Note: the PDK is modified. The flow below ran on ASAP7 with modified .lib files, in which the cells' delays, pin capacitances and power were randomly rescaled. The results are therefore not those of the original ASAP7. The other PDK files (.lef, .gds, wire RC) are unchanged.

File: config.mk
export PLATFORM = asap7
export DESIGN_NAME = mlp_layer_sequencer_flat
export DESIGN_NICKNAME = d
export VERILOG_FILES = /design/src/rtl/mlp_layer_sequencer_if.sv /design/src/rtl/mlp_layer_sequencer.sv /design/src/flat_wrapper.sv
export SDC_FILE = /design/constraint.sdc
export NUM_CORES = 1
export LEC_CHECK = 0
export ABC_AREA = 1
export BUFFER_PORTS_ARGS = -buffer_cell BUFx4_ASAP7_75t_R
export CAP_MARGIN = 25
export CELL_PAD_IN_SITES_DETAIL_PLACEMENT = 1
export CELL_PAD_IN_SITES_GLOBAL_PLACEMENT = 1
export CORE_UTILIZATION = 42
export CORNER = TC
export CTS_BUF_LIST = BUFx4_ASAP7_75t_R BUFx8_ASAP7_75t_R BUFx16f_ASAP7_75t_R
export DETAILED_ROUTE_END_ITERATION = 10
export GPL_TIMING_DRIVEN = 0
export PLACE_DENSITY = 0.91
export SLEW_MARGIN = 15
export SYNTH_ARGS = -nofsm -noshare
export SYNTH_HDL_FRONTEND = slang
export SYNTH_SLANG_ARGS = --single-unit
export TC_NLDM_LIB_FILES = /design/modified/asap7sc7p5t_AO_RVT_TT_nldm_211120.lib /design/modified/asap7sc7p5t_INVBUF_RVT_TT_nldm_220122.lib /design/modified/asap7sc7p5t_OA_RVT_TT_nldm_211120.lib /design/modified/asap7sc7p5t_SIMPLE_RVT_TT_nldm_211120.lib /design/modified/asap7sc7p5t_SEQ_RVT_TT_nldm_220123.lib
File: constraint.sdc
# times in ps, capacitances in fF
create_clock -name clk -period 3860 [get_ports clk]
set_clock_uncertainty 5 [all_clocks]
set_input_delay 1158 -clock clk [delete_from_list [all_inputs] [get_ports clk]]
set_output_delay 1158 -clock clk [all_outputs]
set_load 5 [all_outputs]
File: src/rtl/mlp_layer_sequencer_if.sv
// Bundle of the host, layer and result handshake signals of the
// two-layer MLP sequencer; the slave side is the sequencer itself.
interface mlp_layer_sequencer_if #(
    parameter int DATA_WIDTH  = 20,
    parameter int NUM_INPUTS  = 4,
    parameter int NUM_HIDDEN  = 8,
    parameter int NUM_OUTPUTS = 3,
    parameter int ERRW        = 8
);
    logic                              in_valid;
    logic                              in_ready;
    logic [DATA_WIDTH*NUM_INPUTS-1:0]  in_data;
    logic                              hid_start;
    logic [DATA_WIDTH*NUM_INPUTS-1:0]  hid_inputs;
    logic [DATA_WIDTH*NUM_HIDDEN-1:0]  hid_outputs;
    logic                              hid_valid;
    logic                              out_start;
    logic [DATA_WIDTH*NUM_HIDDEN-1:0]  out_inputs;
    logic [DATA_WIDTH*NUM_OUTPUTS-1:0] out_outputs;
    logic                              out_valid;
    logic                              res_valid;
    logic                              res_ready;
    logic [DATA_WIDTH*NUM_OUTPUTS-1:0] res_data;
    logic                              busy;
    logic                              timeout_err;
    logic [ERRW-1:0]                   err_count;

    modport master (
        output in_valid, in_data, hid_outputs, hid_valid,
        output out_outputs, out_valid, res_ready,
        input  in_ready, hid_start, hid_inputs, out_start,
        input  out_inputs, res_valid, res_data, busy,
        input  timeout_err, err_count
    );

    modport slave (
        input  in_valid, in_data, hid_outputs, hid_valid,
        input  out_outputs, out_valid, res_ready,
        output in_ready, hid_start, hid_inputs, out_start,
        output out_inputs, res_valid, res_data, busy,
        output timeout_err, err_count
    );
endinterface

File: src/rtl/mlp_layer_sequencer.sv
// Runs one inference through a hidden then an output dense layer,
// with a per-layer watchdog and a saturating abort counter.
module mlp_layer_sequencer #(
    parameter int DATA_WIDTH  = 20,
    parameter int NUM_INPUTS  = 4,
    parameter int NUM_HIDDEN  = 8,
    parameter int NUM_OUTPUTS = 3,
    parameter int TIMEOUT     = 1023,
    parameter int ERRW        = 8
) (
    input logic                  clk,
    input logic                  rst,
    mlp_layer_sequencer_if.slave bus
);
    localparam int IW  = DATA_WIDTH * NUM_INPUTS;
    localparam int HW  = DATA_WIDTH * NUM_HIDDEN;
    localparam int OW  = DATA_WIDTH * NUM_OUTPUTS;
    localparam int WDW = (TIMEOUT > 0) ? $clog2(TIMEOUT + 1) : 1;
    localparam logic [WDW-1:0]  WD_MAX  = WDW'(TIMEOUT);
    localparam logic [ERRW-1:0] ERR_MAX = '1;

    typedef enum logic [2:0] {
        S_IDLE,
        S_HID_START,
        S_HID_WAIT,
        S_OUT_START,
        S_OUT_WAIT,
        S_DONE
    } state_t;

    state_t          state_q, state_d;
    logic [WDW-1:0]  wd_q, wd_d;
    logic            hid_prev_q, out_prev_q;
    logic [IW-1:0]   hid_inputs_q, hid_inputs_d;
    logic [HW-1:0]   out_inputs_q, out_inputs_d;
    logic [OW-1:0]   res_data_q, res_data_d;
    logic            in_ready_q, in_ready_d;
    logic            hid_start_q, hid_start_d;
    logic            out_start_q, out_start_d;
    logic            res_valid_q, res_valid_d;
    logic            busy_q, busy_d;
    logic            timeout_err_q, timeout_err_d;
    logic [ERRW-1:0] err_count_q, err_count_d;
    logic            hid_rise, out_rise, abort;

    // A level left high from the previous inference must not count.
    assign hid_rise = bus.hid_valid & ~hid_prev_q;
    assign out_rise = bus.out_valid & ~out_prev_q;

    always_comb begin
        state_d       = state_q;
        wd_d          = wd_q;
        hid_inputs_d  = hid_inputs_q;
        out_inputs_d  = out_inputs_q;
        res_data_d    = res_data_q;
        err_count_d   = err_count_q;
        timeout_err_d = 1'b0;
        abort         = 1'b0;
        unique case (state_q)
            S_IDLE: begin
                if (bus.in_valid && in_ready_q) begin
                    hid_inputs_d = bus.in_data;
                    state_d      = S_HID_START;
                end
            end
            S_HID_START: begin
                wd_d    = '0;
                state_d = S_HID_WAIT;
            end
            S_HID_WAIT: begin
                if (hid_rise) begin
                    out_inputs_d = bus.hid_outputs;
                    state_d      = S_OUT_START;
                end else if (wd_q == WD_MAX) begin
                    abort = 1'b1;
                end else begin
                    wd_d = wd_q + WDW'(1);
                end
            end
            S_OUT_START: begin
                wd_d    = '0;
                state_d = S_OUT_WAIT;
            end
            S_OUT_WAIT: begin
                if (out_rise) begin
                    res_data_d = bus.out_outputs;
                    state_d    = S_DONE;
                end else if (wd_q == WD_MAX) begin
                    abort = 1'b1;
                end else begin
                    wd_d = wd_q + WDW'(1);
                end
            end
            S_DONE: begin
                if (res_valid_q && bus.res_ready) begin
                    state_d = S_IDLE;
                end
            end
            default: state_d = S_IDLE;
        endcase

        if (abort) begin
            state_d       = S_IDLE;
            timeout_err_d = 1'b1;
            if (err_count_q != ERR_MAX) begin
                err_count_d = err_count_q + ERRW'(1);
            end
        end

        in_ready_d  = (state_d == S_IDLE);
        busy_d      = (state_d != S_IDLE);
        hid_start_d = (state_d == S_HID_START);
        out_start_d = (state_d == S_OUT_START);
        res_valid_d = (state_d == S_DONE);
    end

    always_ff @(posedge clk or posedge rst) begin
        if (rst) begin
            state_q       <= S_IDLE;
            wd_q          <= '0;
            hid_prev_q    <= 1'b0;
            out_prev_q    <= 1'b0;
            hid_inputs_q  <= '0;
            out_inputs_q  <= '0;
            res_data_q    <= '0;
            in_ready_q    <= 1'b1;
            hid_start_q   <= 1'b0;
            out_start_q   <= 1'b0;
            res_valid_q   <= 1'b0;
            busy_q        <= 1'b0;
            timeout_err_q <= 1'b0;
            err_count_q   <= '0;
        end else begin
            state_q       <= state_d;
            wd_q          <= wd_d;
            hid_prev_q    <= bus.hid_valid;
            out_prev_q    <= bus.out_valid;
            hid_inputs_q  <= hid_inputs_d;
            out_inputs_q  <= out_inputs_d;
            res_data_q    <= res_data_d;
            in_ready_q    <= in_ready_d;
            hid_start_q   <= hid_start_d;
            out_start_q   <= out_start_d;
            res_valid_q   <= res_valid_d;
            busy_q        <= busy_d;
            timeout_err_q <= timeout_err_d;
            err_count_q   <= err_count_d;
        end
    end

    assign bus.in_ready    = in_ready_q;
    assign bus.hid_start   = hid_start_q;
    assign bus.hid_inputs  = hid_inputs_q;
    assign bus.out_start   = out_start_q;
    assign bus.out_inputs  = out_inputs_q;
    assign bus.res_valid   = res_valid_q;
    assign bus.res_data    = res_data_q;
    assign bus.busy        = busy_q;
    assign bus.timeout_err = timeout_err_q;
    assign bus.err_count   = err_count_q;
endmodule

File: src/flat_wrapper.sv
// flat-port wrapper written by rule: the top's interface ports become plain ports
module mlp_layer_sequencer_flat 
#(
    parameter int DATA_WIDTH  = 20,
    parameter int NUM_INPUTS  = 4,
    parameter int NUM_HIDDEN  = 8,
    parameter int NUM_OUTPUTS = 3,
    parameter int TIMEOUT     = 1023,
    parameter int ERRW        = 8
)
  (clk, rst, bus_in_valid, bus_in_data, bus_hid_outputs, bus_hid_valid, bus_out_outputs, bus_out_valid, bus_res_ready, bus_in_ready, bus_hid_start, bus_hid_inputs, bus_out_start, bus_out_inputs, bus_res_valid, bus_res_data, bus_busy, bus_timeout_err, bus_err_count);
  mlp_layer_sequencer_if #(.DATA_WIDTH(DATA_WIDTH), .NUM_INPUTS(NUM_INPUTS), .NUM_HIDDEN(NUM_HIDDEN), .NUM_OUTPUTS(NUM_OUTPUTS), .ERRW(ERRW)) bus_i ();
  input logic clk;
  input logic rst;
  input wire logic [$bits(bus_i.in_valid)-1:0] bus_in_valid;
  input wire logic [$bits(bus_i.in_data)-1:0] bus_in_data;
  input wire logic [$bits(bus_i.hid_outputs)-1:0] bus_hid_outputs;
  input wire logic [$bits(bus_i.hid_valid)-1:0] bus_hid_valid;
  input wire logic [$bits(bus_i.out_outputs)-1:0] bus_out_outputs;
  input wire logic [$bits(bus_i.out_valid)-1:0] bus_out_valid;
  input wire logic [$bits(bus_i.res_ready)-1:0] bus_res_ready;
  output wire logic [$bits(bus_i.in_ready)-1:0] bus_in_ready;
  output wire logic [$bits(bus_i.hid_start)-1:0] bus_hid_start;
  output wire logic [$bits(bus_i.hid_inputs)-1:0] bus_hid_inputs;
  output wire logic [$bits(bus_i.out_start)-1:0] bus_out_start;
  output wire logic [$bits(bus_i.out_inputs)-1:0] bus_out_inputs;
  output wire logic [$bits(bus_i.res_valid)-1:0] bus_res_valid;
  output wire logic [$bits(bus_i.res_data)-1:0] bus_res_data;
  output wire logic [$bits(bus_i.busy)-1:0] bus_busy;
  output wire logic [$bits(bus_i.timeout_err)-1:0] bus_timeout_err;
  output wire logic [$bits(bus_i.err_count)-1:0] bus_err_count;
  assign bus_i.in_valid = bus_in_valid;
  assign bus_i.in_data = bus_in_data;
  assign bus_i.hid_outputs = bus_hid_outputs;
  assign bus_i.hid_valid = bus_hid_valid;
  assign bus_i.out_outputs = bus_out_outputs;
  assign bus_i.out_valid = bus_out_valid;
  assign bus_i.res_ready = bus_res_ready;
  assign bus_in_ready = bus_i.in_ready;
  assign bus_hid_start = bus_i.hid_start;
  assign bus_hid_inputs = bus_i.hid_inputs;
  assign bus_out_start = bus_i.out_start;
  assign bus_out_inputs = bus_i.out_inputs;
  assign bus_res_valid = bus_i.res_valid;
  assign bus_res_data = bus_i.res_data;
  assign bus_busy = bus_i.busy;
  assign bus_timeout_err = bus_i.timeout_err;
  assign bus_err_count = bus_i.err_count;
  mlp_layer_sequencer #(.DATA_WIDTH(DATA_WIDTH), .NUM_INPUTS(NUM_INPUTS), .NUM_HIDDEN(NUM_HIDDEN), .NUM_OUTPUTS(NUM_OUTPUTS), .TIMEOUT(TIMEOUT), .ERRW(ERRW)) u_core (.clk(clk), .rst(rst), .bus(bus_i));
endmodule
File: asap7_excerpts/config.mk
# Some lines of asap7/config.mk
# The design's config.mk overrides what is set with ?=.
export DONT_USE_CELLS          = *x1p*_ASAP7* *xp*_ASAP7*
export DONT_USE_CELLS          += SDF* ICG*
export IO_PLACER_H             ?= M4
export IO_PLACER_V             ?= M5
export MIN_ROUTING_LAYER       ?= M2
export MIN_CLK_ROUTING_LAYER   ?= M4
export MAX_ROUTING_LAYER       ?= M7
File: asap7_excerpts/tech.lef
# Some lines of asap7/lef/asap7_tech_1x_201209.lef
LAYER M2
  TYPE ROUTING ;
  DIRECTION HORIZONTAL ;
  WIDTH 0.018 ;
  PITCH 0.045 0.036 ;
END M2
LAYER M3
  TYPE ROUTING ;
  DIRECTION VERTICAL ;
  PITCH 0.036 ;
  WIDTH 0.018 ;
END M3
LAYER M4
  TYPE ROUTING ;
  DIRECTION HORIZONTAL ;
  PITCH 0.048 ;
  WIDTH 0.024 ;
END M4
LAYER M5
  TYPE ROUTING ;
  DIRECTION VERTICAL ;
  PITCH 0.048 ;
  WIDTH 0.024 ;
END M5
LAYER M6
  TYPE ROUTING ;
  DIRECTION HORIZONTAL ;
  PITCH 0.064 ;
  WIDTH 0.032 ;
END M6
LAYER M7
  TYPE ROUTING ;
  DIRECTION VERTICAL ;
  PITCH 0.064 ;
  WIDTH 0.032 ;
  TYPE ROUTING ;
  DIRECTION VERTICAL ;
END M7
# Some lines of asap7/lef/asap7sc7p5t_28_R_1x_220121a.lef
SITE asap7sc7p5t
  CLASS CORE ;
  SIZE 0.054 BY 0.270 ;
END asap7sc7p5t
File: asap7_excerpts/setRC.tcl
# Some lines of asap7/setRC.tcl
# kohm/um and fF/um, for estimates until the routed wires are extracted.
set_layer_rc -layer M2 -resistance 4.62311E-02 -capacitance 1.84542E-01
set_layer_rc -layer M3 -resistance 3.63251E-02 -capacitance 1.53955E-01
set_layer_rc -layer M4 -resistance 2.03083E-02 -capacitance 1.89434E-01
set_layer_rc -layer M5 -resistance 1.93005E-02 -capacitance 1.71593E-01
set_layer_rc -layer M6 -resistance 1.18619E-02 -capacitance 1.76146E-01
set_layer_rc -layer M7 -resistance 1.25311E-02 -capacitance 1.47030E-01
set_wire_rc -signal -resistance 3.23151E-02 -capacitance 1.73323E-01
set_wire_rc -clock -resistance 5.13971E-02 -capacitance 1.44549E-01
File: asap7_excerpts/modified/cells.lib
/* modified .lib (not the original values) */
/* Excerpt of the modified library that the flow read. It holds, for a selection of cell families,
   the type with the most total area after synthesis (run 1). It also covers part of the worst setup
   path after layout (run 1). Delay tables are given for some arcs of that path, cut to the rows and
   columns near its slews and loads. The other tables are samples, cut to their first index points.
   All files have the units and conditions of the first. Other cells, attributes and tables are
   omitted. */
/* /design/modified/asap7sc7p5t_AO_RVT_TT_nldm_211120.lib (modified) */
library (asap7sc7p5t_AO_RVT_TT_nldm_211120) {
  delay_model : table_lookup;
  capacitive_load_unit (1,ff);
  leakage_power_unit : "1pW";
  time_unit : "1ps";
  voltage_unit : "1V";
  input_threshold_pct_fall : 50;
  input_threshold_pct_rise : 50;
  nom_voltage : 0.7;
  output_threshold_pct_fall : 50;
  output_threshold_pct_rise : 50;
  slew_lower_threshold_pct_fall : 10;
  slew_lower_threshold_pct_rise : 10;
  slew_upper_threshold_pct_fall : 90;
  slew_upper_threshold_pct_rise : 90;
  lu_table_template (delay_template_7x7_x1) {
    variable_1 : input_net_transition;
    variable_2 : total_output_net_capacitance;
  }
  power_lut_template (power_template_7x7_x1) {
    variable_1 : input_transition_time;
    variable_2 : total_output_net_capacitance;
  }
  cell (AO21x1_ASAP7_75t_R) {
    area : 0.08748;
    leakage_power () {
      value : 150.453;
    }
    pin (Y) {
      direction : output;
      function : "(A1 * A2) + (B)";
      max_capacitance : 46.08;
      timing () {
        related_pin : "A1";
        timing_sense : positive_unate;
        timing_type : combinational;
        cell_rise (delay_template_7x7_x1) {
          index_1 ("5, 10");
          index_2 ("0.72, 1.44");
          values ( \
            "12.4531, 14.8973", \
            "13.2806, 15.7236" \
          );
        }
      }
      internal_power () {
        related_pin : "B";
        when : "(!A1 * !A2)";
        rise_power (power_template_7x7_x1) {
          index_1 ("5, 10");
          index_2 ("0.72, 1.44, 2.88");
          values ( \
            "0.177887, 0.185022, 0.190863", \
            "0.170565, 0.177297, 0.183353" \
          );
        }
      }
    }
    pin (A1) {
      direction : input;
      capacitance : 0.578266;
      rise_capacitance : 0.578266;
      fall_capacitance : 0.569378;
    }
    pin (A2) {
      direction : input;
      capacitance : 0.592821;
      rise_capacitance : 0.592821;
      fall_capacitance : 0.592394;
    }
    pin (B) {
      direction : input;
      capacitance : 0.593566;
      rise_capacitance : 0.58709;
      fall_capacitance : 0.593566;
    }
  }
}
/* /design/modified/asap7sc7p5t_INVBUF_RVT_TT_nldm_220122.lib (modified) */
library (asap7sc7p5t_INVBUF_RVT_TT_nldm_211120) {
  lu_table_template (delay_template_7x7_x1) {
    variable_1 : input_net_transition;
    variable_2 : total_output_net_capacitance;
  }
  cell (BUFx2_ASAP7_75t_R) {
    area : 0.0729;
    leakage_power () {
      value : 223.739;
    }
    pin (Y) {
      direction : output;
      function : "A";
      max_capacitance : 92.16;
    }
    pin (A) {
      direction : input;
      capacitance : 0.65182;
      rise_capacitance : 0.65182;
      fall_capacitance : 0.651761;
    }
  }
  cell (BUFx4_ASAP7_75t_R) {
    area : 0.10206;
    pin (Y) {
      direction : output;
      function : "A";
      max_capacitance : 184.32;
      timing () {
        related_pin : "A";
        timing_sense : positive_unate;
        timing_type : combinational;
        cell_rise (delay_template_7x7_x1) {
          index_1 ("20, 40, 80");
          index_2 ("2.88, 5.76");
          values ( \
            "26.0794, 29.5069", \
            "32.0495, 35.4775", \
            "41.102, 44.7026" \
          );
        }
      }
    }
    pin (A) {
      direction : input;
      capacitance : 0.657276;
      rise_capacitance : 0.657276;
      fall_capacitance : 0.657085;
    }
  }
  cell (INVx1_ASAP7_75t_R) {
    area : 0.04374;
    leakage_power () {
      value : 46.5545;
    }
    pin (Y) {
      direction : output;
      function : "!A";
      max_capacitance : 46.08;
      timing () {
        related_pin : "A";
        timing_sense : negative_unate;
        timing_type : combinational;
        cell_rise (delay_template_7x7_x1) {
          index_1 ("20, 40, 80");
          index_2 ("1.44, 2.88");
          values ( \
            "10.8407, 15.0269", \
            "14.696, 20.0476", \
            "19.9675, 27.5059" \
          );
        }
      }
    }
    pin (A) {
      direction : input;
      capacitance : 0.768711;
      rise_capacitance : 0.768711;
      fall_capacitance : 0.768362;
    }
  }
}
/* /design/modified/asap7sc7p5t_OA_RVT_TT_nldm_211120.lib (modified) */
library (asap7sc7p5t_OA_RVT_TT_nldm_211120) {
  lu_table_template (delay_template_7x7_x1) {
    variable_1 : input_net_transition;
    variable_2 : total_output_net_capacitance;
  }
  cell (OA21x2_ASAP7_75t_R) {
    area : 0.10206;
    leakage_power () {
      value : 183.157;
    }
    pin (Y) {
      direction : output;
      function : "(A1 * B) + (A2 * B)";
      max_capacitance : 92.16;
      timing () {
        related_pin : "A1";
        timing_sense : positive_unate;
        timing_type : combinational;
        cell_rise (delay_template_7x7_x1) {
          index_1 ("5, 10");
          index_2 ("1.44, 2.88, 5.76");
          values ( \
            "22.928, 26.9368, 33.8947", \
            "24.5812, 28.5873, 35.5366" \
          );
        }
      }
    }
    pin (A1) {
      direction : input;
      capacitance : 0.732183;
      rise_capacitance : 0.722231;
      fall_capacitance : 0.732183;
    }
    pin (A2) {
      direction : input;
      capacitance : 0.772056;
      rise_capacitance : 0.77078;
      fall_capacitance : 0.772056;
    }
    pin (B) {
      direction : input;
      capacitance : 0.755903;
      rise_capacitance : 0.755903;
      fall_capacitance : 0.745947;
    }
  }
}
/* /design/modified/asap7sc7p5t_SIMPLE_RVT_TT_nldm_211120.lib (modified) */
library (asap7sc7p5t_SIMPLE_RVT_TT_nldm_211120) {
  lu_table_template (delay_template_7x7_x1) {
    variable_1 : input_net_transition;
    variable_2 : total_output_net_capacitance;
  }
  power_lut_template (power_template_7x7_x1) {
    variable_1 : input_transition_time;
    variable_2 : total_output_net_capacitance;
  }
  cell (AND2x2_ASAP7_75t_R) {
    area : 0.08748;
    leakage_power () {
      value : 133.31;
    }
    pin (Y) {
      direction : output;
      function : "(A * B)";
      max_capacitance : 92.16;
      timing () {
        related_pin : "A";
        timing_sense : positive_unate;
        timing_type : combinational;
        cell_rise (delay_template_7x7_x1) {
          index_1 ("5, 10");
          index_2 ("1.44, 2.88");
          values ( \
            "25.1156, 29.7469", \
            "26.6812, 31.2986" \
          );
        }
      }
    }
    pin (A) {
      direction : input;
      capacitance : 0.488159;
      rise_capacitance : 0.488159;
      fall_capacitance : 0.474804;
    }
    pin (B) {
      direction : input;
      capacitance : 0.531585;
      rise_capacitance : 0.531285;
      fall_capacitance : 0.531585;
    }
  }
  cell (NAND2x2_ASAP7_75t_R) {
    area : 0.1458;
    leakage_power () {
      value : 275.531;
    }
    pin (Y) {
      direction : output;
      function : "(!A) + (!B)";
      max_capacitance : 92.16;
      timing () {
        related_pin : "A";
        timing_sense : negative_unate;
        timing_type : combinational;
        cell_rise (delay_template_7x7_x1) {
          index_1 ("5, 10, 20");
          index_2 ("1.44, 2.88, 5.76");
          values ( \
            "14.225, 18.4149, 26.3021", \
            "16.5621, 20.6948, 28.8282", \
            "21.5916, 25.7922, 33.8595" \
          );
        }
      }
    }
    pin (A) {
      direction : input;
      capacitance : 2.07581;
      rise_capacitance : 2.07581;
      fall_capacitance : 1.99534;
    }
    pin (B) {
      direction : input;
      capacitance : 2.20268;
      rise_capacitance : 2.20119;
      fall_capacitance : 2.20268;
    }
  }
  cell (NOR2x1_ASAP7_75t_R) {
    area : 0.08748;
    leakage_power () {
      value : 117.35;
    }
    pin (Y) {
      direction : output;
      function : "(!A * !B)";
      max_capacitance : 46.08;
      timing () {
        related_pin : "A";
        timing_sense : negative_unate;
        timing_type : combinational;
        cell_rise (delay_template_7x7_x1) {
          index_1 ("5, 10, 20");
          index_2 ("0.72, 1.44, 2.88");
          values ( \
            "7.59685, 9.89336, 14.4175", \
            "8.8276, 11.1422, 15.6899", \
            "10.7817, 13.3573, 17.9294" \
          );
        }
      }
      internal_power () {
        related_pin : "B";
        rise_power (power_template_7x7_x1) {
          index_1 ("5, 10");
          index_2 ("0.72, 1.44");
          values ( \
            "0.298786, 0.304642", \
            "0.289314, 0.298324" \
          );
        }
      }
    }
    pin (A) {
      direction : input;
      capacitance : 1.02139;
      rise_capacitance : 0.983018;
      fall_capacitance : 1.02139;
    }
    pin (B) {
      direction : input;
      capacitance : 1.03752;
      rise_capacitance : 1.03752;
      fall_capacitance : 1.035;
    }
  }
  cell (TIEHIx1_ASAP7_75t_R) {
    area : 0.04374;
    leakage_power () {
      value : 0.89437;
    }
    pin (H) {
      direction : output;
      function : "1";
    }
  }
  cell (XOR2x2_ASAP7_75t_R) {
    area : 0.16038;
    leakage_power () {
      value : 325.441;
    }
    pin (Y) {
      direction : output;
      function : "(A * !B) + (!A * B)";
      max_capacitance : 92.16;
      timing () {
        related_pin : "A";
        timing_sense : positive_unate;
        timing_type : combinational;
        when : "!B";
        cell_rise (delay_template_7x7_x1) {
          index_1 ("5, 10, 20");
          index_2 ("1.44, 2.88, 5.76");
          values ( \
            "20.1577, 23.5763, 29.4353", \
            "21.2133, 24.6296, 30.4885", \
            "23.1706, 26.571, 32.4094" \
          );
        }
      }
    }
    pin (A) {
      direction : input;
      capacitance : 0.939254;
      rise_capacitance : 0.85593;
      fall_capacitance : 0.939254;
    }
    pin (B) {
      direction : input;
      capacitance : 0.991472;
      rise_capacitance : 0.991472;
      fall_capacitance : 0.983624;
    }
  }
}
/* /design/modified/asap7sc7p5t_SEQ_RVT_TT_nldm_220123.lib (modified) */
library (asap7sc7p5t_SEQ_RVT_TT_nldm_220123) {
  lu_table_template (delay_template_7x7) {
    variable_1 : input_net_transition;
    variable_2 : total_output_net_capacitance;
  }
  power_lut_template (passive_power_template_7x1) {
    variable_1 : input_transition_time;
  }
  cell (DFFASRHQNx1_ASAP7_75t_R) {
    area : 0.37908;
    leakage_power () {
      value : 314.525;
    }
    pin (QN) {
      direction : output;
      function : "IQN";
      max_capacitance : 46.08;
      timing () {
        related_pin : "CLK";
        timing_sense : non_unate;
        timing_type : rising_edge;
        cell_fall (delay_template_7x7) {
          index_1 ("10, 20");
          index_2 ("5.76, 11.52");
          values ( \
            "109.558, 138.312", \
            "114.031, 142.787" \
          );
        }
      }
    }
    pin (CLK) {
      direction : input;
      capacitance : 0.611027;
      rise_capacitance : 0.611027;
      fall_capacitance : 0.608647;
      internal_power () {
        when : "(!D * !RESETN * !SETN * !QN)";
        rise_power (passive_power_template_7x1) {
          index_1 ("5, 10, 20");
          values ( \
            "0.400521, 0.396162, 0.388842" \
          );
        }
      }
    }
    pin (D) {
      direction : input;
      capacitance : 0.741416;
      rise_capacitance : 0.741416;
      fall_capacitance : 0.737557;
    }
    pin (RESETN) {
      direction : input;
      capacitance : 0.976523;
      rise_capacitance : 0.976523;
      fall_capacitance : 0.973268;
    }
    pin (SETN) {
      direction : input;
      capacitance : 1.42487;
      rise_capacitance : 1.42196;
      fall_capacitance : 1.42487;
    }
    ff (IQN,IQNN) {
      clear : "!SETN";
      clocked_on : "CLK";
      next_state : "!D";
      preset : "!RESETN";
    }
  }
}
The following results are with the modified .lib, not the original.
== Word level (Yosys, flattened, before mapping) ==
Index checks and enable logic that the tools add are counted.
Storage, ports and cells
  bits in registers: 329
  input port bits: 306
  output and inout port bits: 314
  logic and storage cells: 59
Cells by class
  $add $sub $neg: 2
  equality and inequality tests: 12
  muxes and demuxes: 15
  bitwise logic cells: 4
  reduce and logical (&&, ||, !) cells: 12
Operator list (number)
  2-to-1 mux 10 bit: 3
  one-hot mux 10 bit (3 select lines): 1
  one-hot mux 3 bit (6 select lines): 1
  2-to-1 mux 3 bit: 5
  adder 10 x 1 -> 10 bit, second input constant: 1
  == test 10 bit, second input constant: 1
  == test 3 x 2 -> 1 bit, second input constant: 3
  == test 3 bit, second input constant: 3
  adder 8 x 1 -> 8 bit, second input constant: 1
  inequality test 8 bit, second input constant: 1
  AND reduction 2 bit: 4
  == test 3 x 1 -> 1 bit, second input constant: 2
  logical NOT 3 bit: 2
  nonzero test 3 bit: 2
  2-to-1 mux 1 bit: 4
  inequality test 2 bit, second input constant: 2
  AND reduction 3 bit: 1
  bitwise AND 1 bit: 2
  logical AND 1 bit: 2
  inverter 1 bit: 2
  one-hot mux 1 bit (2 select lines): 1
  OR reduction 2 bit: 1

== Longest topological paths before layout ==
Gate-level depths: netlist (run 1).
  depth after elaboration: 6
  gate-level depth with buffers: 8
  gate-level depth less buffers: 8

== Worst setup path after synthesis (run 1) ==
OpenSTA, ideal clock, no wires.
  kind: input port to flip-flop
  start: in bus_out_valid
  end: reg u_core.res_data_q[10] (netlist: u_core.bus.res_data[10])
  library setup time: 25.0 ps
  arrival time: 1299.6 ps
  required time: 3830.0 ps
  setup slack: 2530.4 ps
  stages: 7
  buffers on the path: 2
  cells stage by stage: NAND2x1 INVx1 AND2x2 BUFx3 BUFx3 NOR2x1 AO21x1
Between the ends
  word-level cells in the longest chain between the ends: 2
Ends and longest elaborated chain
  start, declared: line flat_wrapper.sv:20  | input wire logic [$bits(bus_i.out_valid)-1:0] bus_out_valid;
  bitwise AND 1 bit: line mlp_layer_sequencer.sv:48  | assign out_rise = bus.out_valid & ~out_prev_q;
  AND reduction 2 bit (no line)
  end signal, assigned: line mlp_layer_sequencer.sv:140  | res_data_q <= res_data_d;
  end, declared: line mlp_layer_sequencer.sv:36  | logic [OW-1:0] res_data_q, res_data_d;
Every way passes these cells.
A chain may end at the register's enable or synchronous reset.

== Worst setup path after layout (run 1) ==
  start: reg u_core.err_count_q[0] (netlist: u_core.bus.err_count[0])
  end: out bus_err_count[0]
RTL lines
  start, declared: line mlp_layer_sequencer.sv:43  | logic [ERRW-1:0] err_count_q, err_count_d;
  start signal, assigned: line mlp_layer_sequencer.sv:147  | err_count_q <= err_count_d;
  end, declared: line flat_wrapper.sv:31  | output wire logic [$bits(bus_i.err_count)-1:0] bus_err_count;
No word-level cell between the ends.

== The excerpt's cells in the synthesized netlist (run 1) ==
Cells by type
  DFFASRHQNx1: number 329, total area 124.717 um^2
  NOR2x1: number 340, total area 29.743 um^2
  AO21x1: number 306, total area 26.769 um^2
  INVx1: number 338, total area 14.784 um^2
  BUFx2: number 43, total area 3.135 um^2
  XOR2x2: number 4, total area 0.642 um^2
  AND2x2: number 7, total area 0.612 um^2
  OA21x2: number 5, total area 0.510 um^2
  NAND2x2: number 3, total area 0.437 um^2
  TIEHIx1: number 1, total area 0.044 um^2
  other types (14): number 80, total area 9.535 um^2
  all cells: number 1456, total area 210.929 um^2

== Slew, load and delay along the final worst setup path (run 1) ==
With extracted wires. A load is pins plus wire; the timer also models wire resistance, so a delay can differ from the table's value at that load.
Launch
  kind: flip-flop to output port
  clock arrival at the launching flip-flop: 84.2 ps
Arc by arc
  DFFASRHQNx1: arc CLK -> QN, edge in and out rise -> fall, wire delay to the input 0.0 ps, input transition 19.7 ps, fanout 5, load capacitance 5.84 fF, cell delay 113.9 ps, output arrival 198.1 ps
  INVx1: arc A -> Y, edge in and out fall -> rise, wire delay to the input 0.7 ps, input transition 77.8 ps, fanout 2, load capacitance 2.64 fF, cell delay 25.7 ps, output arrival 224.5 ps
  BUFx4: arc A -> Y, edge in and out rise -> rise, wire delay to the input 0.3 ps, input transition 30.4 ps, fanout 1, load capacitance 5.28 fF, cell delay 31.8 ps, output arrival 256.6 ps
At the end point
  arrival time: 257.1 ps
  required time: 2697.0 ps
  setup slack: 2439.9 ps

The following results are with the modified .lib, not the original.
==> results of run 1 <==
-- cells in the mapped netlist --
cell type and n:
NOR2x2 4, NOR3x1 5, BUFx2 43, AND2x2 7, AOI22x1 2, AO21x1 306, BUFx3 22, XOR2x2 4
BUFx6f 2, TIEHIx1 1, BUFx4f 1, AOI211x1 8, AND3x1 4, NOR2x1 340, NAND2x2 3, DFFASRHQNx1 329
INVx1 338, INVx2 6, AOI21x1 10, NOR3x2 3, AO21x2 9, AOI221x1 1, OA21x2 5, NAND2x1 3
-- cells by family (layout without fill, tap and decap cells) --
family / Yosys count / after routing / share of synthesized area (%)
buf+inv: 412 / 1069 / 9.77
simple gates: 369 / 369 / 16.0
compound gates: 341 / 341 / 14.8
flops: 329 / 329 / 59.1
xor+xnor: 4 / 4 / 0.304
other cells: 1 / 329 / 0.0207
-- cell type report --
| class | instances | share of cell area, % |
|---|---|---|
| plain buffers | 68 | 1.81 |
| clock buffers | 22 | 2.02 |
| clock inverters | 10 | 0.246 |
| inverters | 344 | 5.01 |
| multi-input cells | 714 | 21.7 |
| flip-flops and latches | 329 | 41.2 |
| well taps | 164 | 1.58 |
| tie cells | 329 | 4.75 |
| repair buffers | 625 | 21.7 |
-- state kept, by name, indices dropped and copies added (netlist names) --
| signal | count |
|---|---|
| u_core.hid_prev_q | 1 |
| u_core.wd_q | 10 |
| u_core.bus.hid_inputs | 80 |
| u_core.bus.err_count | 8 |
| u_core.bus.in_ready | 1 |
| u_core.bus.hid_start | 1 |
| u_core.bus.timeout_err | 1 |
| u_core.bus.res_data | 60 |
| u_core.out_prev_q | 1 |
| u_core.bus.out_inputs | 160 |
| u_core.bus.res_valid | 1 |
| u_core.state_q | 3 |
| u_core.bus.out_start | 1 |
| u_core.bus.busy | 1 |
-- how the worst min path moves through the flow --
stage,from,end,slack (ps),cells after the start
6_report,u_core.bus.out_inputs[43]$_DFFE_PP0P_,u_core.bus.out_inputs[43]$_DFFE_PP0P_,80,2
5_1_grt,u_core.bus.out_inputs[43]$_DFFE_PP0P_,u_core.bus.out_inputs[43]$_DFFE_PP0P_,81,2
4_1_cts,u_core.bus.out_inputs[33]$_DFFE_PP0P_,u_core.bus.out_inputs[33]$_DFFE_PP0P_,81,2
3_5_place_dp,u_core.bus.out_inputs[33]$_DFFE_PP0P_,u_core.bus.out_inputs[33]$_DFFE_PP0P_,81,2
3_3_place_gp,u_core.bus.out_inputs[85]$_DFFE_PP0P_,u_core.bus.out_inputs[85]$_DFFE_PP0P_,81,2
2_1_floorplan,u_core.bus.hid_inputs[19]$_DFFE_PP0P_,u_core.bus.hid_inputs[19]$_DFFE_PP0P_,79,2
-- tightest hold or removal path, delay by kind of cell (launching register included) --
family | cells | cell delay [ps]
flops | 1 | 79
compound gates | 1 | 14
simple gates | 1 | 13
-- layer usage --
metal / GRT usage [%] / vias to the layer above
M1: - / 5944
M2: 25.1 / 8928
M3: 26.2 / 1291
M4: 8.53 / 408
M5: 6.51 / 0
M6: 0 / 0
M7: 0 / -
-- power breakdown --
group          leakage, nW  total [mW]  internal [mW]  switching (mW)
logic                  218       0.465          0.276           0.189
registers             62.0       0.295          0.254          0.0409
clock network         16.3       0.113         0.0694          0.0436
total                  296       0.874          0.600           0.274
-- cell usage in the layout, fill, tap and decap left out, drive strengths merged --
cell and n:
AOI21 10, XOR2 4, AOI22 2, AND2 7, BUF 715, NOR2 344
DFFASRHQN 329, AOI221 1, NAND2 6, INV 354, AOI211 8, AO21 315
TIEHI 329, OA21 5, AND3 4, NOR3 8
==> results.json, run 1 <==
{
  "setup-violations-final": 0,
  "r2r_slack_ps": 3534,
  "viasPerCell": 6.36,
  "chipHeight_um": 24.4,
  "r2r-start": "u_core.state_q[2]$_DFF_PP0_",
  "drc_errors": 0,
  "holdWs_ps": 80.3,
  "max_slew.worst_pin.slew_ps": 128,
  "gp_congestion": 0.594,
  "rows": 82,
  "slowest_delay_ps": 114,
  "yosysTopAreaCell": "DFFASRHQNx1",
  "fin_setup_tns_ps": 0,
  "ant_nets": 0,
  "finalCriticalPeriod_ps": 1420,
  "drive_gt1_share_pct": 31.4,
  "topRoutingLayerUsed": "M5",
  "clk_pin_slew_ps": 20,
  "synth_area_um2": 211,
  "area_growth_pct": 43.5,
  "cp-end-kind": "output port",
  "dp.cells": 2573,
  "final_util_pct": 61.2,
  "total_power_mw": 0.874,
  "grt_pass1_wl_mm": 9.82,
  "ir_drop_mv": 1.12,
  "clockBufferDepth": 3,
  "start_util_pct": 42.6,
  "synth_area_per_cell_um2": 0.145,
  "path_delay_family": "flip-flops",
  "cts_root_buf": "BUFx8",
  "ios": 620,
  "cts_tree": "done",
  "cts_inserted_buffers": 18,
  "regArea_um2": 125,
  "place_hpwl_mm": 5.50,
  "track_usage_pct": 13.3,
  "cts_hold_buf": 0,
  "wl_per_cell_um": 2.58,
  "rsz0062_at_grt": "no",
  "drv_slew": 0,
  "cts_sinks": 329,
  "grt_max_degree": 55,
  "slew_headroom_pct": 60.0,
  "ys_ff_latch": 329,
  "multi_input_area_um2": 65.6,
  "htree_levels": 1,
  "dieArea_um2": 596,
  "cap_violations": 0,
  "fin_ws_ps": 2440,
  "critPathBufInv": 2,
  "fmax_mhz": 704,
  "seq_area_frac_synth_pct": 59.1,
  "synth_cell_type_count": 24,
  "min_period_over_period_pct": 36.8,
  "die_x_um": 24.4,
  "critical_path.endpoint": "bus_err_count[0]",
  "worst-path-stages": 2,
  "grt-ovfl-total": 0,
  "wl_m3_mm": 3.08,
  "cp_max_fo": 5,
  "fillerInstances": 3688,
  "synth_cells": 1456,
  "clk_latency_ps": 84,
  "dpl_cell_area_um2": 296,
  "yosys_warnings": 1,
  "rr_endpoint": "u_core.bus.out_inputs[58]$_DFFE_PP0P_",
  "slowest_stage": "DFFASRHQNx1",
  "p_leak_nw": 296,
  "nNetsFinal": 2735,
  "core_area_um2": 495,
  "dp_slack_ps": 2476,
  "final_cells": 2605,
  "post-cts-setup-buffers": 0,
  "drtIter0Drc": 388,
  "vias": 16571,
  "drt_pass1_iterations": 4,
  "hold_viol": 0,
  "crit_start": "u_core.bus.err_count[0]$_DFFE_PP0P_",
  "cts_resized": 0,
  "required_ps": 2697,
  "criticalPathCategory": "reg -> out",
  "fin_area_um2": 303,
  "wl_m2_mm": 1.92,
  "arrival_ps": 257,
  "yosys-top-cells-area": "DFFASRHQNx1 59%, NOR2x1 14%, AO21x1 13%",
  "path_cells": "INVx1 -> BUFx4",
  "antenna_cells": 0,
  "status": "completed",
  "start_kind": "flip-flop",
  "grt_pass1_vias": 16369,
  "drt-total-wl_mm": 6.73,
  "r2r_cells": 8,
  "power_density_nw_per_um2": 2890,
  "hold_class": "reg -> reg",
  "m4_length_mm": 1.12,
  "portBuffers": 619,
  "synth_top_area_share_pct": 59.1
}
Note: power is estimated with default switching activity, not from simulation.
==> run 2: changes to the inputs <==
ABC_AREA = 0   (was 1)
CORE_UTILIZATION = 36   (was 42)
PLACE_DENSITY = 0.83   (was 0.91)
clock period = 1160 ps   (was 3860 ps; I/O delays follow)
The following results are with the modified .lib, not the original.
==> results.json, run 2 <==
{
  "post-cts-setup-buffers": 0,
  "grt-ovfl-total": 0,
  "ir_drop_mv": 2.61,
  "start_util_pct": 36.4,
  "yosysTopAreaCell": "DFFASRHQNx1",
  "clk_pin_slew_ps": 25,
  "drv_slew": 0,
  "chipHeight_um": 26.2,
  "vias": 16032,
  "synth_cell_type_count": 30,
  "cp_max_fo": 4,
  "criticalPathCategory": "reg -> out",
  "synth_top_area_share_pct": 58.9,
  "synth-main-ff-cell": "DFFASRHQNx1",
  "p_leak_nw": 339,
  "drt-total-wl_mm": 6.17,
  "wl_per_cell_um": 2.38,
  "yosys-top-cells-area": "DFFASRHQNx1 59%, OA21x2 15%, OR2x2 10%",
  "drtIter0Drc": 250,
  "dpl_cell_area_um2": 296,
  "seq_area_frac_synth_pct": 58.9,
  "antenna_cells": 0,
  "hold_class": "reg -> reg",
  "gp_congestion": 0.600,
  "clockBufferDepth": 3,
  "cts_sinks": 329,
  "total_power_mw": 2.76,
  "final_common_cell": "BUFx4",
  "start_kind": "flip-flop",
  "rsz0062_at_grt": "no",
  "yosys_warnings": 1,
  "core_area_um2": 581,
  "final_util_pct": 52.2,
  "drive_gt1_share_pct": 53.6,
  "yosysMostFrequentCell": "INVx1",
  "power_density_nw_per_um2": 9100,
  "ant_nets": 0,
  "track_usage_pct": 10.7,
  "r2r_slack_ps": 756,
  "ys_ff_latch": 329,
  "fin_ws_ps": 567,
  "regArea_um2": 125,
  "fmax_mhz": 1690,
  "finalCriticalPeriod_ps": 593,
  "status": "completed",
  "portBuffers": 619,
  "min_period_over_period_pct": 51.2,
  "drt_pass1_iterations": 4,
  "clk_latency_ps": 88,
  "required_ps": 807,
  "cts_resized": 0,
  "multi_input_area_um2": 67.1,
  "synth_area_per_cell_um2": 0.148,
  "area_growth_pct": 43.4,
  "setup-violations-final": 0,
  "grt_pass1_wl_mm": 9.36,
  "arrival_ps": 240,
  "synth_area_um2": 212,
  "grt_pass1_vias": 15974,
  "fin_setup_tns_ps": 0,
  "fillerInstances": 3964,
  "hold_viol": 0,
  "rows": 89,
  "nNetsFinal": 2708,
  "dp_slack_ps": 499,
  "largest_reg_flops": 160,
  "synth_cells": 1430,
  "ios": 620,
  "viasPerCell": 6.18,
  "die_x_um": 26.2,
  "htree_levels": 1,
  "place_hpwl_mm": 4.99,
  "dieArea_um2": 689,
  "synthArstFlopShare_pct": 100,
  "cts_root_buf": "BUFx8",
  "cts_hold_buf": 0,
  "cts_inserted_buffers": 19,
  "cts_tree": "done",
  "max_slew.worst_pin.slew_ps": 251,
  "final_cell_mix": "623 x BUFx4, 332 x INVx1, 329 x DFFASRHQNx1, 329 x TIEHIx1, 305 x OA21x2",
  "grt_max_degree": 86,
  "synth_common_cells": "333 x INVx1, 329 x DFFASRHQNx1, 305 x OA21x2",
  "fin_area_um2": 304,
  "drc_errors": 0,
  "cp-end-kind": "output port",
  "slew_headroom_pct": 21.5,
  "cap_violations": 0
}
-- run 2: cell count changes after synthesis, sizes merged, moves of 61 or more --
cell,previous run,this run
NAND2,6,67
OA21,5,305
NOR2,344,10
AO21,315,7
OR2,0,241
-- run 2: kinds of logic (layout without fill, tap and decap cells) --
logic type | Yosys count | in the layout | share of synthesized area (%)
other | 1 | 329 | 0.0207
buffers and inverters | 404 | 1061 | 9.36
AND/OR/NAND/NOR | 362 | 362 | 15.2
AO/OA/AOI/OAI | 328 | 328 | 16.1
XOR/XNOR | 6 | 6 | 0.455
flip-flops | 329 | 329 | 58.9
-- run 2: path summary, 6_finish.rpt --
path / start / endpoint / cells past startpoint
max: u_core.bus.err_count[7]$_DFFE_PP0P_ / bus_err_count[7] / 2
min: u_core.bus.out_inputs[96]$_DFFE_PP0P_ / u_core.bus.out_inputs[96]$_DFFE_PP0P_ / 2
max reg2reg: u_core.state_q[0]$_DFF_PP0_ / u_core.bus.out_inputs[58]$_DFFE_PP0P_ / 7
min reg2reg: u_core.bus.out_inputs[96]$_DFFE_PP0P_ / u_core.bus.out_inputs[96]$_DFFE_PP0P_ / 2
max in group asynchronous: rst / u_core.bus.res_data[7]$_DFFE_PP0P_ / 4
min in group asynchronous: rst / u_core.bus.out_inputs[70]$_DFFE_PP0P_ / 2
-- run 2: area by class of cell --
type	instances	share of cell area [%]
buffer	70	1.71
clock buffer	25	2.11
clock inverter	9	0.279
inverter	334	4.85
multi-input combinational	696	22.1
sequential	329	41.1
tap	178	1.71
tie	329	4.74
timing repair buffer	623	21.4
-- run 2: worst max-delay path, cell delays in order, from the launching register on --
cell         delay [ps]
DFFASRHQNx1         104
INVx1                18
BUFx4                29
-- run 2: power breakdown --
| part | switching, mW | leakage (nW) | internal (mW) |
|---|---|---|---|
| combinational | 0.591 | 255 | 0.860 |
| sequential | 0.0693 | 66.8 | 0.854 |
| clock | 0.147 | 17.1 | 0.241 |
-- run 2: routing by layer --
metal | up-vias | routed length (µm) | track usage, %
M7 | - | 0 | 0
M6 | 0 | 0 | 0
M5 | 0 | 445 | 4.43
M4 | 345 | 941 | 6.50
M3 | 1138 | 2720 | 20.0
M2 | 8646 | 2070 | 22.0
M1 | 5903 | - | -
-- run 2: metrics by stage --
| step | hold slack (ps) | cells |
|---|---|---|
| after floorplan | 76.9 | 1758 |
| after global placement | 80.7 | 2555 |
| after detailed placement | 82.1 | 2559 |
| after CTS | 81.6 | 2593 |
| after global routing | 82.0 | 2593 |
| final | 80.9 | 2593 |
==> run 3: changes to the inputs <==
ABC_AREA = 1   (was 0)
CORE_UTILIZATION = 35   (was 36)
PLACE_DENSITY = 0.81   (was 0.83)
clock period = 520 ps   (was 1160 ps; I/O delays follow)
The following results are with the modified .lib, not the original.
==> results.json, run 3 (synthesis gave the netlist of run 1 again) <==
{
  "hold_class": "in -> async",
  "nNetsFinal": 2733,
  "place_hpwl_mm": 5.34,
  "post-cts-setup-buffers": 0,
  "ios": 620,
  "ant_nets": 0,
  "chipHeight_um": 26.5,
  "final_common_cell": "BUFx4",
  "fmax_mhz": 2420,
  "viasPerCell": 6.24,
  "status": "completed",
  "final_cells": 2616,
  "cp_max_fo": 5,
  "drt-total-wl_mm": 6.63,
  "start_kind": "flip-flop",
  "cts_sinks": 329,
  "dp.cells": 2586,
  "slowest_delay_ps": 113,
  "setup-violations-final": 0,
  "path_cells": "INVx1 -> BUFx4",
  "holdWs_ps": 66.5,
  "r2r-start": "u_core.state_q[2]$_DFF_PP0_",
  "min_period_over_period_pct": 79.4,
  "grt_pass1_vias": 16064,
  "clockBufferDepth": 3,
  "power_density_nw_per_um2": 21400,
  "largest_reg_flops": 160,
  "p_leak_nw": 292,
  "vias": 16315,
  "ir_drop_mv": 5.55,
  "htree_levels": 1,
  "drv_slew": 0,
  "arrival_ps": 252,
  "crit_start": "u_core.bus.err_count[0]$_DFFE_PP0P_",
  "drc_errors": 0,
  "grt-ovfl-total": 0,
  "antenna_cells": 0,
  "finalCriticalPeriod_ps": 413,
  "core_area_um2": 596,
  "track_usage_pct": 11.1,
  "portBuffers": 619,
  "drtIter0Drc": 329,
  "cts_root_buf": "BUFx8",
  "drive_gt1_share_pct": 31.3,
  "area_growth_pct": 43.0,
  "max_slew.worst_pin.slew_ps": 268,
  "final_cell_mix": "623 x BUFx4, 340 x NOR2x1, 337 x INVx1",
  "cts_hold_buf": 0,
  "slew_headroom_pct": 16.1,
  "r2r_cells": 8,
  "grt_max_degree": 96,
  "wl_per_cell_um": 2.53,
  "clk_latency_ps": 84,
  "dieArea_um2": 705,
  "hold_viol": 0,
  "rows": 90,
  "cts_resized": 0,
  "final_util_pct": 50.6,
  "required_ps": 359,
  "cap_violations": 0,
  "cts_inserted_buffers": 19,
  "rsz0062_at_grt": "no",
  "gp_congestion": 0.608,
  "cp-end-kind": "output port",
  "clk_pin_slew_ps": 21,
  "drt_pass1_iterations": 4,
  "slowest_stage": "DFFASRHQNx1",
  "grt_pass1_wl_mm": 9.75,
  "die_x_um": 26.5,
  "criticalPathCategory": "reg -> out",
  "cts_tree": "done",
  "start_util_pct": 35.4
}
[run 3: cell types whose count changed in the layout (fill, tap and decap cells not counted), moves of 10 or more]
cell and delta:
NOR2x1 +330, OA21x2 -300, AO21x1 +299, OR2x2 -241
NAND2x1 -64, BUFx2 -25, BUFx3 +21, AND4x1 -10
[run 3: layer usage]
metal	wire length (µm)	track usage (%)
M5	629	5.79
M3	2930	20.9
M2	2100	21.6
M7	0	0
M6	0	0
M4	970	6.72
[run 3: where the power goes]
group / leakage [nW] / switching [mW] / internal (mW) / total (mW)
registers: 62.0 / 0.302 / 1.89 / 2.19
clock network: 15.8 / 0.316 / 0.506 / 0.821
logic: 215 / 1.39 / 2.04 / 3.43
total: 292 / 2.01 / 4.44 / 6.44
[run 3: stage by stage]
stage	setup WS (ps)	instance area, µm²	setup TNS (ps)	total power, mW
final	107	302	0	6.44
after global routing	98.8	302	0	6.59
after CTS	104	302	0	6.47
after detailed placement	138	295	0	5.66
after global placement	-112	294	-112	5.63
after floorplan	40.9	225	0	4.16
[run 3: area by class of cell]
cell class | instances | area (µm²)
multi-input combinational | 714 | 65.6
clock buffer | 23 | 6.07
fill | 4042 | 294
sequential | 329 | 125
clock inverter | 7 | 0.496
buffer | 68 | 5.47
timing repair buffer | 622 | 64.5
tie | 329 | 14.4
inverter | 344 | 15.3
tap | 180 | 5.25
[run 3: path summary, 6_finish.rpt]
check | to | slack (ps)
setup / recovery | bus_err_count[0] | 107
hold / removal | u_core.bus.out_inputs[93]$_DFFE_PP0P_ | 66
setup reg to reg | u_core.bus.out_inputs[30]$_DFFE_PP0P_ | 194
hold reg to reg | u_core.bus.out_inputs[116]$_DFFE_PP0P_ | 81
max in group asynchronous | u_core.bus.in_ready$_DFF_PP1_ | 219
min in group clk | u_core.hid_prev_q$_DFF_PP0_ | 67
[run 3: critical path: cells and delay by family (launching register included)]
kind	cells	cell delay, ps
buffers and inverters	2	52
DFF	1	113
